## src/rtl/uart_pkg.sv

```systemverilog
// Shared UART types and helpers: parity selection, receiver FSM states and
// the clocks-per-bit derivation used by both the RX and TX datapaths.
package uart_pkg;

  typedef enum logic [1:0] {
    PAR_NONE,
    PAR_ODD,
    PAR_EVEN
  } parity_t;

  typedef enum logic [2:0] {
    IDLE,
    START,
    DATA,
    PARITY,
    STOP,
    BREAK_WAIT
  } rx_state_t;

  localparam int MIN_CPB = 8;

  // Callers must reject results below MIN_CPB at elaboration.
  function automatic int calc_cpb(input int clk_hz, input int baud);
    return clk_hz / baud;
  endfunction

endpackage

```

## src/rtl/uart_bit_timer.sv

```systemverilog
// Modulo-CPB bit timer: sample_tick_o fires on the last count of a half or full bit,
// combinationally from the count register; the counter wraps on every tick and on clear.
module uart_bit_timer #(
  parameter int CPB = 50
) (
  input  logic clk_i,
  input  logic rst_i,
  input  logic clr_i,
  input  logic half_i,
  output logic sample_tick_o
);

  localparam int TW = $clog2(CPB);
  localparam logic [TW-1:0] FULL_LAST = TW'(CPB - 1);
  localparam logic [TW-1:0] HALF_LAST = TW'(CPB / 2 - 1);

  logic [TW-1:0] cnt_q, cnt_d;

  always_comb begin
    sample_tick_o = (cnt_q == (half_i ? HALF_LAST : FULL_LAST));
    cnt_d         = cnt_q + TW'(1);
    if (clr_i || sample_tick_o) begin
      cnt_d = '0;
    end
  end

  always_ff @(posedge clk_i) begin
    if (rst_i) begin
      cnt_q <= '0;
    end else begin
      cnt_q <= cnt_d;
    end
  end

endmodule

```

## src/rtl/uart_rx_deframer.sv

```systemverilog
// Mid-bit sampling UART receiver; results register one cycle after the final stop sample.
// Output is valid/ready; a good character arriving while the output is still full is dropped and flagged as overrun.
module uart_rx_deframer
  import uart_pkg::*;
#(
  parameter int      CLK_FREQ_HZ = 50_000_000,
  parameter int      BAUD_RATE   = 1_000_000,
  parameter int      DATA_BITS   = 8,
  parameter parity_t PARITY      = PAR_NONE,
  parameter int      STOP_BITS   = 1
) (
  input  logic                 dest_clk_i,
  input  logic                 dest_rst_i,
  input  logic                 rx_i,
  output logic [DATA_BITS-1:0] data_o,
  output logic                 data_valid_o,
  input  logic                 data_ready_i,
  output logic                 frame_err_o,
  output logic                 parity_err_o,
  output logic                 overrun_o,
  output logic                 busy_o
);

  localparam int CPB = calc_cpb(CLK_FREQ_HZ, BAUD_RATE);
  localparam int BW  = $clog2(DATA_BITS + 1);
  localparam logic [BW-1:0] LAST_DATA = BW'(DATA_BITS - 1);
  localparam logic [BW-1:0] LAST_STOP = BW'(STOP_BITS - 1);

  if (CPB < MIN_CPB) begin : g_bad_cpb
    $error("uart_rx_deframer: clocks per bit must be at least 8");
  end
  if (DATA_BITS < 5 || DATA_BITS > 9) begin : g_bad_data_bits
    $error("uart_rx_deframer: DATA_BITS must be 5..9");
  end
  if (STOP_BITS < 1 || STOP_BITS > 2) begin : g_bad_stop_bits
    $error("uart_rx_deframer: STOP_BITS must be 1 or 2");
  end

  rx_state_t            state_q, state_d;
  logic [BW-1:0]        bit_cnt_q, bit_cnt_d;
  logic [DATA_BITS-1:0] shift_q, shift_d;
  logic                 par_bad_q, par_bad_d;
  logic                 stop_bad_q, stop_bad_d;
  logic [DATA_BITS-1:0] data_q, data_d;
  logic                 valid_q, valid_d;
  logic                 frame_err_q, frame_err_d;
  logic                 parity_err_q, parity_err_d;
  logic                 overrun_q, overrun_d;
  logic                 timer_clr;
  logic                 tick;
  logic                 stop_low;

  uart_bit_timer #(
    .CPB(CPB)
  ) u_bit_timer (
    .clk_i        (dest_clk_i),
    .rst_i        (dest_rst_i),
    .clr_i        (timer_clr),
    .half_i       (state_q == START),
    .sample_tick_o(tick)
  );

  always_comb begin
    state_d      = state_q;
    bit_cnt_d    = bit_cnt_q;
    shift_d      = shift_q;
    par_bad_d    = par_bad_q;
    stop_bad_d   = stop_bad_q;
    data_d       = data_q;
    valid_d      = valid_q;
    frame_err_d  = 1'b0;
    parity_err_d = 1'b0;
    overrun_d    = 1'b0;
    timer_clr    = 1'b0;
    stop_low     = stop_bad_q | ~rx_i;

    if (valid_q && data_ready_i) begin
      valid_d = 1'b0;
    end

    case (state_q)
      IDLE: begin
        timer_clr = 1'b1;
        if (!rx_i) begin
          state_d    = START;
          bit_cnt_d  = '0;
          par_bad_d  = 1'b0;
          stop_bad_d = 1'b0;
        end
      end
      START: begin
        if (tick) begin
          state_d   = rx_i ? IDLE : DATA;
          bit_cnt_d = '0;
        end
      end
      DATA: begin
        if (tick) begin
          shift_d = {rx_i, shift_q[DATA_BITS-1:1]};
          if (bit_cnt_q == LAST_DATA) begin
            bit_cnt_d = '0;
            state_d   = (PARITY != PAR_NONE) ? uart_pkg::PARITY : STOP;
          end else begin
            bit_cnt_d = bit_cnt_q + BW'(1);
          end
        end
      end
      uart_pkg::PARITY: begin
        if (tick) begin
          // Even parity expects the bit to equal the data XOR; odd expects its inverse.
          par_bad_d = (PARITY == PAR_EVEN) ? ((^shift_q) != rx_i) : ((^shift_q) == rx_i);
          state_d   = STOP;
        end
      end
      STOP: begin
        if (tick) begin
          if (bit_cnt_q == LAST_STOP) begin
            bit_cnt_d = '0;
            if (stop_low) begin
              frame_err_d = 1'b1;
              state_d     = BREAK_WAIT;
            end else if (par_bad_q) begin
              parity_err_d = 1'b1;
              state_d      = IDLE;
            end else begin
              state_d = IDLE;
              if (!valid_q || data_ready_i) begin
                data_d  = shift_q;
                valid_d = 1'b1;
              end else begin
                overrun_d = 1'b1;
              end
            end
          end else begin
            bit_cnt_d  = bit_cnt_q + BW'(1);
            stop_bad_d = stop_low;
          end
        end
      end
      BREAK_WAIT: begin
        // A line held low must return high before another start can be taken.
        timer_clr = 1'b1;
        if (rx_i) begin
          state_d = IDLE;
        end
      end
      default: begin
        state_d = IDLE;
      end
    endcase
  end

  always_ff @(posedge dest_clk_i) begin
    if (dest_rst_i) begin
      state_q      <= IDLE;
      bit_cnt_q    <= '0;
      shift_q      <= '0;
      par_bad_q    <= 1'b0;
      stop_bad_q   <= 1'b0;
      data_q       <= '0;
      valid_q      <= 1'b0;
      frame_err_q  <= 1'b0;
      parity_err_q <= 1'b0;
      overrun_q    <= 1'b0;
    end else begin
      state_q      <= state_d;
      bit_cnt_q    <= bit_cnt_d;
      shift_q      <= shift_d;
      par_bad_q    <= par_bad_d;
      stop_bad_q   <= stop_bad_d;
      data_q       <= data_d;
      valid_q      <= valid_d;
      frame_err_q  <= frame_err_d;
      parity_err_q <= parity_err_d;
      overrun_q    <= overrun_d;
    end
  end

  assign data_o       = data_q;
  assign data_valid_o = valid_q;
  assign frame_err_o  = frame_err_q;
  assign parity_err_o = parity_err_q;
  assign overrun_o    = overrun_q;
  assign busy_o       = (state_q != IDLE);

endmodule

```

## config.mk

```make
export PLATFORM = ihp-sg13g2
export DESIGN_NAME = uart_rx_deframer
export DESIGN_NICKNAME = d
export VERILOG_FILES = /design/src/rtl/uart_pkg.sv /design/src/rtl/uart_bit_timer.sv /design/src/rtl/uart_rx_deframer.sv
export SDC_FILE = /design/constraint.sdc
export NUM_CORES = 1
export LEC_CHECK = 0
export CORE_ASPECT_RATIO = 1.5
export CORE_MARGIN = 20
export CORE_UTILIZATION = 35
export CTS_BUF_LIST = sg13g2_buf_2
export CTS_CLUSTER_DIAMETER = 40
export DETAILED_ROUTE_END_ITERATION = 8
export DONT_BUFFER_PORTS = 1
export PLACE_DENSITY = 0.59
export SLEW_MARGIN = 20
export SYNTH_ARGS = -nofsm -noshare
export SYNTH_HDL_FRONTEND = slang
export SYNTH_HIERARCHICAL = 1
export SYNTH_SLANG_ARGS = --single-unit
```

## constraint.sdc

```tcl
create_clock -name dest_clk_i -period 2.5 [get_ports dest_clk_i]
set_input_delay 0.25 -clock dest_clk_i [delete_from_list [all_inputs] [get_ports dest_clk_i]]
set_output_delay 0.25 -clock dest_clk_i [all_outputs]
set_load 0.005 [all_outputs]
```

### Yosys cells after proc, flatten, opt, wreduce, memory -nomap -nowiden

Index checks and enable logic that the tools add are counted.

| storage, ports and cells | value |
|---|---|
| register bits | 35 |
| bits of input ports | 4 |
| output and inout bits | 13 |
| logic and storage cells | 95 |

| cells by class | value |
|---|---|
| add/sub/neg operators | 2 |
| eq/ne operators | 17 |
| muxes and demuxes | 36 |
| bitwise operators | 7 |
| reduce and logical (&&, ||, !) cells | 22 |

Operators with widths:

| operator | number |
|---|---|
| 3-bit two-way mux | 9 |
| 4-bit two-way mux | 6 |
| 2-bit inequality test, second input constant | 9 |
| 3-bit one-hot mux with 6 select lines | 1 |
| 4-bit one-hot mux with 4 select lines | 1 |
| 1-bit two-way mux | 15 |
| 8-bit AND reduction | 1 |
| 8-bit parity | 1 |
| 6-bit by 1-bit adder with 6-bit output, second input constant | 1 |
| 3-bit by 2-bit equality test with 1-bit output, second input constant | 2 |
| 3-bit equality test, second input constant | 2 |
| 6-bit equality test | 1 |
| 6-bit two-way mux | 1 |
| 1-bit NOT | 6 |
| 6-bit AND reduction | 1 |
| 6-bit OR reduction | 1 |
| 5-bit AND reduction | 1 |
| 5-bit OR reduction | 1 |
| 4-bit by 1-bit adder with 4-bit output, second input constant | 1 |
| 4-bit by 3-bit equality test with 1-bit output, second input constant | 1 |
| 4-bit logical NOT | 1 |
| 1-bit one-hot mux with 2 select lines | 2 |
| 4-bit AND reduction | 1 |
| 2-bit nonzero test | 2 |
| other kinds (14) | 16 |

### Depth between registers and ports, before layout

Gate-level depths: netlist of run 1.

| logic depth | value |
|---|---|
| depth in word-level cells | 8 |
| gate-level depth with buffers | 12 |
| gate-level depth less buffers | 10 |

### Cells and area by module

Netlist of run 1, hierarchy kept.

Modules (own cells, without submodules):

| module | times used | cells an instance | area an instance (µm²) | sequential area each (µm²) |
|---|---|---|---|---|
| uart_rx_deframer | 1 | 168 | 2,806.8 | 1,420.7 |
| uart_bit_timer | 1 | 32 | 542.5 | 293.9 |

### Least setup slack after synthesis of run 1

Ideal clock, no wire load.

| timing | value |
|---|---|
| path type | register to register |
| start point | reg state_q[0] |
| end point | reg data_q[0], in the netlist data_o[0] |
| library setup time | 117 ps |
| arrival time | 1,484 ps |
| path slack | 899 ps |
| cell stages (with the launch flop) | 13 |
| path buffers | 2 |
| cell sequence | dfrbpq_1 buf_4 nand2b_1 nor2_1 nor2b_1 a22oi_1 nor2_1 nor2b_1 nand3_1 nand3b_1 buf_4 mux2_1 and2_1 |

| on the way | value |
|---|---|
| longest elaborated chain between the ends | 4 |
| elaborated cells on any way between the ends | 5 |

RTL lines:

| item | line | text |
|---|---|---|
| from (decl) | uart_rx_deframer.sv:39 | `rx_state_t state_q, state_d;` |
| from (signal assigned) | uart_rx_deframer.sv:166 | `state_q <= state_d;` |
| 3-bit by 1-bit equality test with 1-bit output | uart_rx_deframer.sv:59 | `.half_i (state_q == START),` |
| 6-bit two-way mux | uart_bit_timer.sv:20 | `sample_tick_o = (cnt_q == (half_i ? HALF_LAST : FULL_LAST));` |
| 6-bit equality test | uart_bit_timer.sv:20 |  |
| net tick | uart_rx_deframer.sv:50 | `logic tick;` |
| 6-bit AND reduction (no line) | - |  |
| to (signal assigned) | uart_rx_deframer.sv:171 | `data_q <= data_d;` |
| to (decl) | uart_rx_deframer.sv:44 | `logic [DATA_BITS-1:0] data_q, data_d;` |

The timed path passes the listed nets, and every way through them passes these cells.
A chain may end at the register's enable or synchronous reset.

### Final worst setup path of run 1

| timing | value |
|---|---|
| start point | reg state_q[0] |
| end point | reg data_q[4], in the netlist data_o[4] |

The elaborated chain is that of the path after synthesis.

==> out/qor.txt, run 1 <==
Setup Fix Bufs, Post-CTS: 0
Yosys top cell area share: 51.2%
CTS buffer count: 9
Worst Hold End: bit_cnt_q[1]
Max Slew Vio Count: 0
number of buffers on the longest clock path: 2
Area contributors post-synth: dfrbpq_1 (51%), nand2_1 (5.9%), mux2_1 (5.4%), xnor2_1 (4.8%), a21oi_1 (4.3%)
clock latency on the worst-skew pair: 250 ps
flops & latches, synth: 35
CP Capture Type: flip-flop
RSZ-0062 raised after global routing: false
initial antenna violation count: 0
IO Port Bufs: 0
I/O Pins: 17
power per cell area: 280 nW/µm²
drt wl/cell: 20.1 µm
post-route cell area: 3660 µm²
Metal4 wire length: 121 µm
GP Congestion: 0.453
Antenna diodes: 0
total clock sinks: 35
reg-to-reg slack, setup: 510 ps
post-CTS sizing: 0
max-fanout violation count: 0
Lkg Pwr: 0.341 µW
critical path type: flip-flop to flip-flop
global-route wire length before repair: 7.88 mm
Reg2Reg Launch Point: state_q[0]
Synth Warn #: 4
Root Driver: buf_2
n_taps: 0
status: completed
Core ar.: 9040 µm²
largest net degree at the start of global routing: 24
gr ovfl total: 0
Reg2Reg Depth: 10
CTS tree: built
Worst Tran Pin Value: 436 ps
Synth Cell Area: 3350 µm²
Metal3 WL: 1.89 mm
Die Area: 19200 µm²
critical path required time: 2630 ps
Total GRT Usage: 3.74%
Startpoint Class: flip-flop
placed inst area: 3550 µm²
DRT iter0 DRCs: 127
DR pass1 iterations: 4
CTS H-tree depth: 3
DRC viols: 0
Tcrit/Tclk final: 79.5%
min cycle time layout: 1990 ps
syn_area_per_cell: 16.7 µm²
final WL: 4.90 mm
DIE HEIGHT: 160 µm
via count: 1341
Metal2 Wirelength: 2.89 mm
max layer used: Metal4
share of layout cells above drive strength 1: 4.51%
hold path cells: 1
CTS clk-pin slew, worst paths: 60 ps
Fin Setup TNS: 0 ps
fin nets: 245
CTS Hold Bufs: 0
Die W: 120 µm
max_slew headroom: 82.6%
commonest cells after routing, fill and taps aside: dfrbpq_1 (35), tiehi (35), nand2_1 (27), a21oi_1 (16), nor2_1 (15)
Fin. Hold Viols: 0
vias in the first global route: 1333
Vias/cell: 5.50
Synth Instances: 200
FF-to-FF End: data_o[4]
Hold Path Origin: dest_rst_i
maximum VDD drop: 1300 µV
clock skew: 6.63 ps
Critical Path AT: 2120 ps
critical path peak fanout: 8
post-synthesis sequential area ratio: 51.2%
Peak Freq: 503 MHz
post-route ant nets: 0
row cnt: 30
DPL Wire Length: 3.71 mm
hold crit path type: primary input to flip-flop
leading area contributor after synthesis: dfrbpq_1
Cell variety after synth: 28
maxcap violations: 0
final setup fails: 0
Starting Density: 37.1%
area delta synth->final: 9.21%
-- synthesized netlist by cell type (all sizes together) --
cell    number
dfrbpq      35
nand2       27
a21oi       16
nor2        15
and2        14
nor2b       14
xnor2       11
mux2        10
o21ai        9
buf          7
inv          6
nand2b       6
nor3         6
or4          5
nand3        4
nor4         3
a221oi       2
a22oi        2
nand3b       2
tiehi        2
and3         1
nand4        1
or3          1
xor2         1
-- worst max-delay path, cell delays in order, from the launching register on --
cell,delay (ps)
dfrbpq_1,220
nand2b_1,90
nor2_1,90
nor2b_1,120
a22oi_1,100
nor2_1,220
nor2b_1,180
nand3_1,140
nand3b_1,420
mux2_1,220
and2_1,90
-- logic make-up (layout without fill, tap and decap cells) --
group | after synthesis | after routing | share of synthesized area [%]
other cells | 2 | 35 | 0.433
mux | 10 | 10 | 5.42
flops | 35 | 35 | 51.2
buf+inv | 13 | 24 | 3.03
compound gates | 29 | 29 | 8.29
simple gates | 99 | 99 | 26.4
xor+xnor | 12 | 12 | 5.20
-- where the power goes --
part           switching, µW  internal, µW
Combinational           37.0          19.2
Sequential              5.43           761
Clock                    124          76.6
-- cell type report --
class                   instances  area, µm²
tie cells                      35        254
flip-flops and latches         35       1710
repair buffers                  4       29.0
clock buffers                   9       81.6
multi-input cells             150       1520
fillers                       589       5380
inverters                       6       32.7
clock inverters                 5       27.2
-- registers in the layout, indices dropped and copies added (netlist names) --
register / count
stop_bad_q: 1
overrun_o: 1
parity_err_o: 1
state_q: 3
data_valid_o: 1
shift_q: 8
par_bad_q: 1
data_o: 8
bit_cnt_q: 4
u_bit_timer/cnt_q: 6
frame_err_o: 1
-- per-layer routing --
metal	global-route usage, %	vias up
Metal1	-	750
Metal2	10.1	573
Metal3	5.36	18
Metal4	0	0
Metal5	0	-
-- worst max-delay path by stage --
| stage | from | to |
|---|---|---|
| after floorplan | state_q[0] | data_o[0] |
| after global placement | state_q[0] | data_o[1] |
| after detailed placement | state_q[0] | data_o[0] |
| after CTS | state_q[0] | data_o[4] |
| after global routing | state_q[0] | data_o[3] |
| final | state_q[0] | data_o[4] |
-- metrics by stage --
step	worst slack, ps	power [µW]	util [%]	hold WS, ps	std cells
6_report	513	1020	40.5	48.7	244
5_1_grt	358	1070	40.5	10.3	244
4_1_cts	501	1030	40.5	44.1	244
3_5_place_dp	525	834	39.3	284	230
3_3_place_gp	595	834	39.3	281	230
2_1_floorplan	899	828	-	270	233
Power figures use the tool's default switching activity.
==> run 2: changes to the inputs <==
clock period = 2.06 ns   (was 2.5 ns; I/O delays follow)
==> run 2 against run 1 <==
The flow now finishes with violations (max-fanout violations). Clock-buffer cell count stayed put. Via count is 2.4% higher. Sequential power is 21% higher. Die area unchanged. Combinational power is 31% higher. Sequential cell count is the same. Core utilization increased by 0.70 points. Sequential share of layout area fell by 0.80 points. Setup slack lost 140 ps. Routed wire length up 7.6%. Clock power increased by 25%.
==> out/qor.txt, run 2 (same netlist as run 1, synthesis figures left out) <==
CP Capture Type: flip-flop
maximum VDD drop: 1190 µV (-8.3%)
min cycle time layout: 1680 ps (-305 ps)
Starting Density: 37.1% (unchanged)
vias in the first global route: 1434 (+7.6%)
max-fanout violation count: 1 (+1)
switching pwr: 212 µW (+27%)
initial antenna violation count: 0 (unchanged)
IO Port Bufs: 0 (unchanged)
CTS Hold Bufs: 1 (+1)
sw frac: 16.9% (+0.63 points)
DR pass1 iterations: 4 (unchanged)
Die Area: 19200 µm² (unchanged)
worst setup margin: 378 ps (-135 ps)
GRT Metal2 Usage: 11.5% (+1.4 points)
DRT iter0 DRCs: 96 (-24%)
Peak Freq: 594 MHz (+18%)
Critical Path AT: 1810 ps (-310 ps)
pre-CTS WS: 375 ps (-151 ps)
CTS buffer count: 9 (unchanged)
fin nets: 250 (+2.0%)
DIE HEIGHT: 160 µm (unchanged)
Design Power: 1250 µW (+23%)
DPL Wire Length: 3.83 mm (+3.3%)
RSZ-0062 raised after global routing: false
Crit. Startpoint: state_q[0]
Filler Cells Inserted: 574 (-2.5%)
reg-to-reg slack, setup: 380 ps (-140 ps)
CTS tree: built
Worst Tran Pin Value: 347 ps (-88.9 ps)
Startpoint Class: flip-flop
CTS H-tree depth: 3 (unchanged)
routing usage on Metal4: 0% (unchanged)
Flop pwr share: 74.1% (-0.8 points)
Setup Fix Bufs, Post-CTS: 0 (unchanged)
area of the multi-input gates: 1520 µm² (unchanged)
power per cell area: 337 nW/µm² (+20%)
Vias/cell: 5.51 (+0.33%)
post-route ant nets: 0 (unchanged)
hold crit path type: primary input to flip-flop
maxcap violations: 0 (unchanged)
internal power: 1040 µW (+22%)
drt wl/cell: 21.2 µm (+5.5%)
DRC viols: 0 (unchanged)
critical path type: flip-flop to flip-flop
final WL: 5.27 mm (+7.6%)
Hold Path Origin: dest_rst_i
Placed Cells: 232 (+0.87%)
final setup fails: 0 (unchanged)
number of buffers on the longest clock path: 2 (unchanged)
CTS clk-pin slew, worst paths: 60 ps (about the same)
row cnt: 30 (unchanged)
critical path peak fanout: 8 (unchanged)
Fin Setup TNS: 0 ps (unchanged)
total clock sinks: 35 (unchanged)
final non-filler cell total: 249 (+2.0%)
area delta synth->final: 11.1%
failing checks: max-fanout violations
max_slew headroom: 86.1% (+3.5 points)
Core ar.: 9040 µm² (unchanged)
combinational group share of total power: 5.9% (+0.4 points)
Clock power frac: 20.0% (+0.4 points)
gr ovfl total: 0 (unchanged)
placed inst area: 3560 µm² (+0.41%)
Antenna diodes: 0 (unchanged)
Fin. Hold Viols: 0 (unchanged)
commonest cells after routing, fill and taps aside: dfrbpq_1 (35), tiehi (35), nand2_1 (27), a21oi_1 (16), nor2_1 (15)
Root Driver: buf_2
Tcrit/Tclk final: 81.7% (+2.2 points)
largest net degree at the start of global routing: 20 (-17%)
share of layout cells above drive strength 1: 4.42% (-0.091 points)
post-route cell area: 3720 µm² (+1.7%)
Lkg Pwr: 0.339 µW (-0.40%)
critical path required time: 2190 ps (-440 ps)
global-route wire length before repair: 8.76 mm (+11%)
Total GRT Usage: 4.19% (+0.45 points)
GRT busiest layer: Metal2
Max Slew Vio Count: 0 (unchanged)
via count: 1373 (+2.4%)
Reg2Reg Launch Point: state_q[0]
status: finished, violations left
clock skew: 15.6 ps (+9.00 ps)
register area: 1710 µm² (unchanged)
Metal3 Use GR: 5.89% (+0.53 points)
n_taps: 0 (unchanged)
post-CTS sizing: 0 (unchanged)
clock latency on the worst-skew pair: 260 ps (about the same)
Die W: 120 µm (unchanged)
I/O Pins: 17 (unchanged)
GP Congestion: 0.453 (unchanged)
## run 2: cell count changes in the layout (fill, tap and decap cells not counted), sizes merged
cell,change
dlygate4sd3,+3
buf,+2
## run 2: power by group through the flow
stage / clock [µW] / combinational (µW) / sequential (µW)
2_1_floorplan: 0 / 62.3 / 943
3_3_place_gp: 0 / 66.9 / 946
3_5_place_dp: 0 / 66.2 / 946
4_1_cts: 264 / 68.6 / 929
5_1_grt: 298 / 84.4 / 928
6_report: 251 / 73.5 / 930
## run 2: area by class of cell
| class | count | share of cell area, % |
|---|---|---|
| Sequential cell | 35 | 46.1 |
| Multi-Input combinational cell | 150 | 40.8 |
| Tie cell | 35 | 6.83 |
| Timing Repair Buffer | 9 | 2.49 |
| Clock buffer | 9 | 2.19 |
| Inverter | 6 | 0.878 |
| Clock inverter | 5 | 0.731 |
## run 2: worst paths after layout
path                                      to  depth (start not counted)
worst max-delay path               data_o[2]                         11
worst min-delay path            data_valid_o                          1
worst max register to register     data_o[2]                         11
worst min register to register  parity_err_o                          1
## run 2: per-stage QoR
stage | util [%] | hold WS (ps)
after global placement | 39.4 | 270
after global routing | 41.2 | 1.95
after CTS | 40.8 | 2.54
after detailed placement | 39.4 | 270
final | 41.2 | 34.6
after floorplan | - | 270
## run 2: metal layers
layer	vias to the layer above	wire length [µm]
Metal1	761	-
Metal2	600	3160
Metal3	12	2050
Metal4	0	65
Metal5	-	0
## run 2: worst max-delay path, cell delays in order (launching register included)
cell and delay (ps):
dfrbpq_1 240, nand2b_1 90, nor2_1 80, nor2b_1 120, a22oi_1 90, nor2_1 90
nor2b_1 140, nand3_1 150, nand3b_1 130, buf_1 190, mux2_1 170, and2_1 90
==> run 3: changes to the inputs <==
ABC_AREA = 1   (was not set)
PLACE_DENSITY = 0.61   (was 0.59)
clock period = 1.5 ns   (was 2.06 ns; I/O delays follow)
==> run 3 against run 2 <==
The run now ends clean. Sequential power grew 48%. Clock-buffer cell count did not move. Die area grew 5.5%. Cell area up 8.8%. Total power grew 80%. Via count grew 27%. Sequential cell count stayed put. First-iteration DRC count fell by 55%.
==> out/qor.txt, run 3 <==
status: completed
clock latency on the worst-skew pair: 240 ps (-20 ps)
I/O Pins: 17 (unchanged)
mux contribution to synthesized area: 0% (-5.4 points)
final WL: 6.04 mm (+15%)
simple-gate share of the synthesized area: 32.4% (+6.0 points)
post-route ant nets: 0 (unchanged)
n_taps: 0 (unchanged)
Synth Instances: 257 (+28%)
flops & latches, synth: 35 (unchanged)
Worst Tran Pin Value: 277 ps (-70.4 ps)
gr ovfl total: 0 (unchanged)
clock skew: 7.22 ps (-8.41 ps)
Die W: 123 µm (+2.6%)
Fin. Hold Viols: 0 (unchanged)
CTS buffer count: 9 (unchanged)
CTS H-tree depth: 3 (unchanged)
GP Congestion: 0.477 (+5.3%)
Root Driver: buf_2
initial antenna violation count: 0 (unchanged)
critical path peak fanout: 4 (-4)
fin nets: 321 (+28%)
min cycle time layout: 1400 ps (-287 ps)
Antenna diodes: 0 (unchanged)
total clock sinks: 35 (unchanged)
Area contributors post-synth: dfrbpq_1 (47%), nand2_1 (8.6%), nor2_1 (7.2%), a21oi_1 (5.8%), nand3_1 (5.5%)
row cnt: 32 (+6.7%)
critical path type: flip-flop to flip-flop
Starting Density: 36.2% (-0.89 points)
Fin Setup TNS: 0 ps (unchanged)
commonest cells after routing, fill and taps aside: nand2_1 (43), nor2_1 (36), dfrbpq_1 (35), tiehi (35), inv_1 (33)
Synth top cells by count: nand2_1 (43), nor2_1 (36), dfrbpq_1 (35)
top_reg_cell synth: dfrbpq_1
post-synthesis sequential area ratio: 47.5% (-3.7 points)
Cell variety after synth: 23 (-18%)
CTS tree: built
largest family of logic cells by synthesized area: simple AND/OR/NAND/NOR gates
Critical Path AT: 1530 ps (-280 ps)
drt wl/cell: 18.9 µm (-11%)
Core ar.: 9990 µm² (+11%)
CTS clk-pin slew, worst paths: 60 ps (about the same)
critical path required time: 1640 ps (-550 ps)
Die Area: 20200 µm² (+5.5%)
Tcrit/Tclk final: 93.0% (+11 points)
maximum VDD drop: 1870 µV (+56%)
maxcap violations: 0 (unchanged)
power per cell area: 559 nW/µm² (+66%)
DIE HEIGHT: 164 µm (+2.9%)
commonest non-fill, non-tap cell in the layout: nand2_1
final setup fails: 0 (unchanged)
worst hold slack: 56.4 ps (+21.8 ps)
max-fanout violation count: 0 (-1)
Vias/cell: 5.46 (-0.93%)
DR pass1 iterations: 4 (unchanged)
via count: 1748 (+27%)
Peak Freq: 717 MHz (+21%)
Lkg Pwr: 0.380 µW (+12%)
DRC viols: 0 (unchanged)
post-synthesis compound-gate area fraction: 8.54% (+0.25 points)
hold crit path type: primary input to flip-flop
vias in the first global route: 1652 (+15%)
DRT iter0 DRCs: 43 (-55%)
Synth Warn #: 4 (unchanged)
largest net degree at the start of global routing: 10 (-50%)
xor-xnor portion of the synthesized cell area: 3.62% (-1.6 points)
Startpoint Class: flip-flop
DPL Wire Length: 4.68 mm (+22%)
Max Slew Vio Count: 0 (unchanged)
CP Capture Type: flip-flop
share of layout cells above drive strength 1: 9.06% (+4.6 points)
Synth Cell Area: 3610 µm² (+7.9%)
Total GRT Usage: 4.35% (+0.16 points)
leading area contributor after synthesis: dfrbpq_1
global-route wire length before repair: 9.55 mm (+9.1%)
Design Power: 2260 µW (+80%)
max_slew headroom: 89.0% (+2.8 points)
most numerous cell in the Yosys netlist: nand2_1
Yosys top cell area share: 47.5% (-3.7 points)
area delta synth->final: 12.1%
number of buffers on the longest clock path: 2 (unchanged)
syn_area_per_cell: 14.1 µm² (-16%)
IO Port Bufs: 0 (unchanged)
run 3: routing by layer:
layer,routed length [µm],share of wire [%],track usage [%]
Metal2,3680,61,13.1
Metal3,2120,35,5.48
Metal4,240,4.0,0
Metal5,0,0,0
run 3: path summary, 6_finish.rpt:
path	startpoint	depth (start not counted)	slack (ps)	to
setup / recovery	state_q[0]	13	100	state_q[1]
hold reg to reg	stop_bad_q	2	310	stop_bad_q
hold / removal	rx_i	2	60	shift_q[7]
setup reg to reg	state_q[0]	13	100	state_q[1]
run 3: through the flow:
| stage | setup slack [ps] | area (µm²) | util, % | cells |
|---|---|---|---|---|
| global placement | 54.4 | 3870 | 38.7 | 299 |
| detailed placement | 0.687 | 3870 | 38.7 | 299 |
| global route | -15.6 | 4050 | 40.6 | 320 |
| finish | 104 | 4050 | 40.6 | 320 |
| floorplan | 4.17 | 3850 | - | 290 |
| CTS | 0.980 | 4000 | 40.1 | 314 |
run 3: cells by family after synthesis:
logic type	count (synthesis)
AO/OA/AOI/OAI	34
XOR/XNOR	9
buffers and inverters	38
flip-flops	35
other	2
AND/OR/NAND/NOR	139
run 3: final cells by class:
class	instances	area (µm²)
multi-input cells	182	1620
fillers	648	5940
clock inverters	5	27.2
clock buffers	9	81.6
inverters	30	167
flip-flops and latches	35	1710
repair buffers	24	187
tie cells	35	254
run 3: power breakdown:
group          internal, µW  switching (µW)
logic                   181             370
registers              1340            33.4
clock network           128             208
run 3: worst max-delay path, stage by stage, from the launching register on:
cell and delay (ps):
dfrbpq_1 190, inv_1 50, nor3_2 100, nand2_1 80, nand2_1 40, nand3_1 100
inv_1 80, inv_2 50, nand3_1 50, nand2_1 150, nor3_1 200, nand3_1 110
nand2_1 60, nor2_1 30
run 3: timing repair:
item | 4_1_cts | 5_1_grt
endpoints found under the hold margin | 9 | 0
hold buffers | 1 | 0
pin swaps | 1 | 2
gates resized for setup | 1 | 3
setup buffers | 0 | 5
endpoints found under the setup margin | 8 | 11
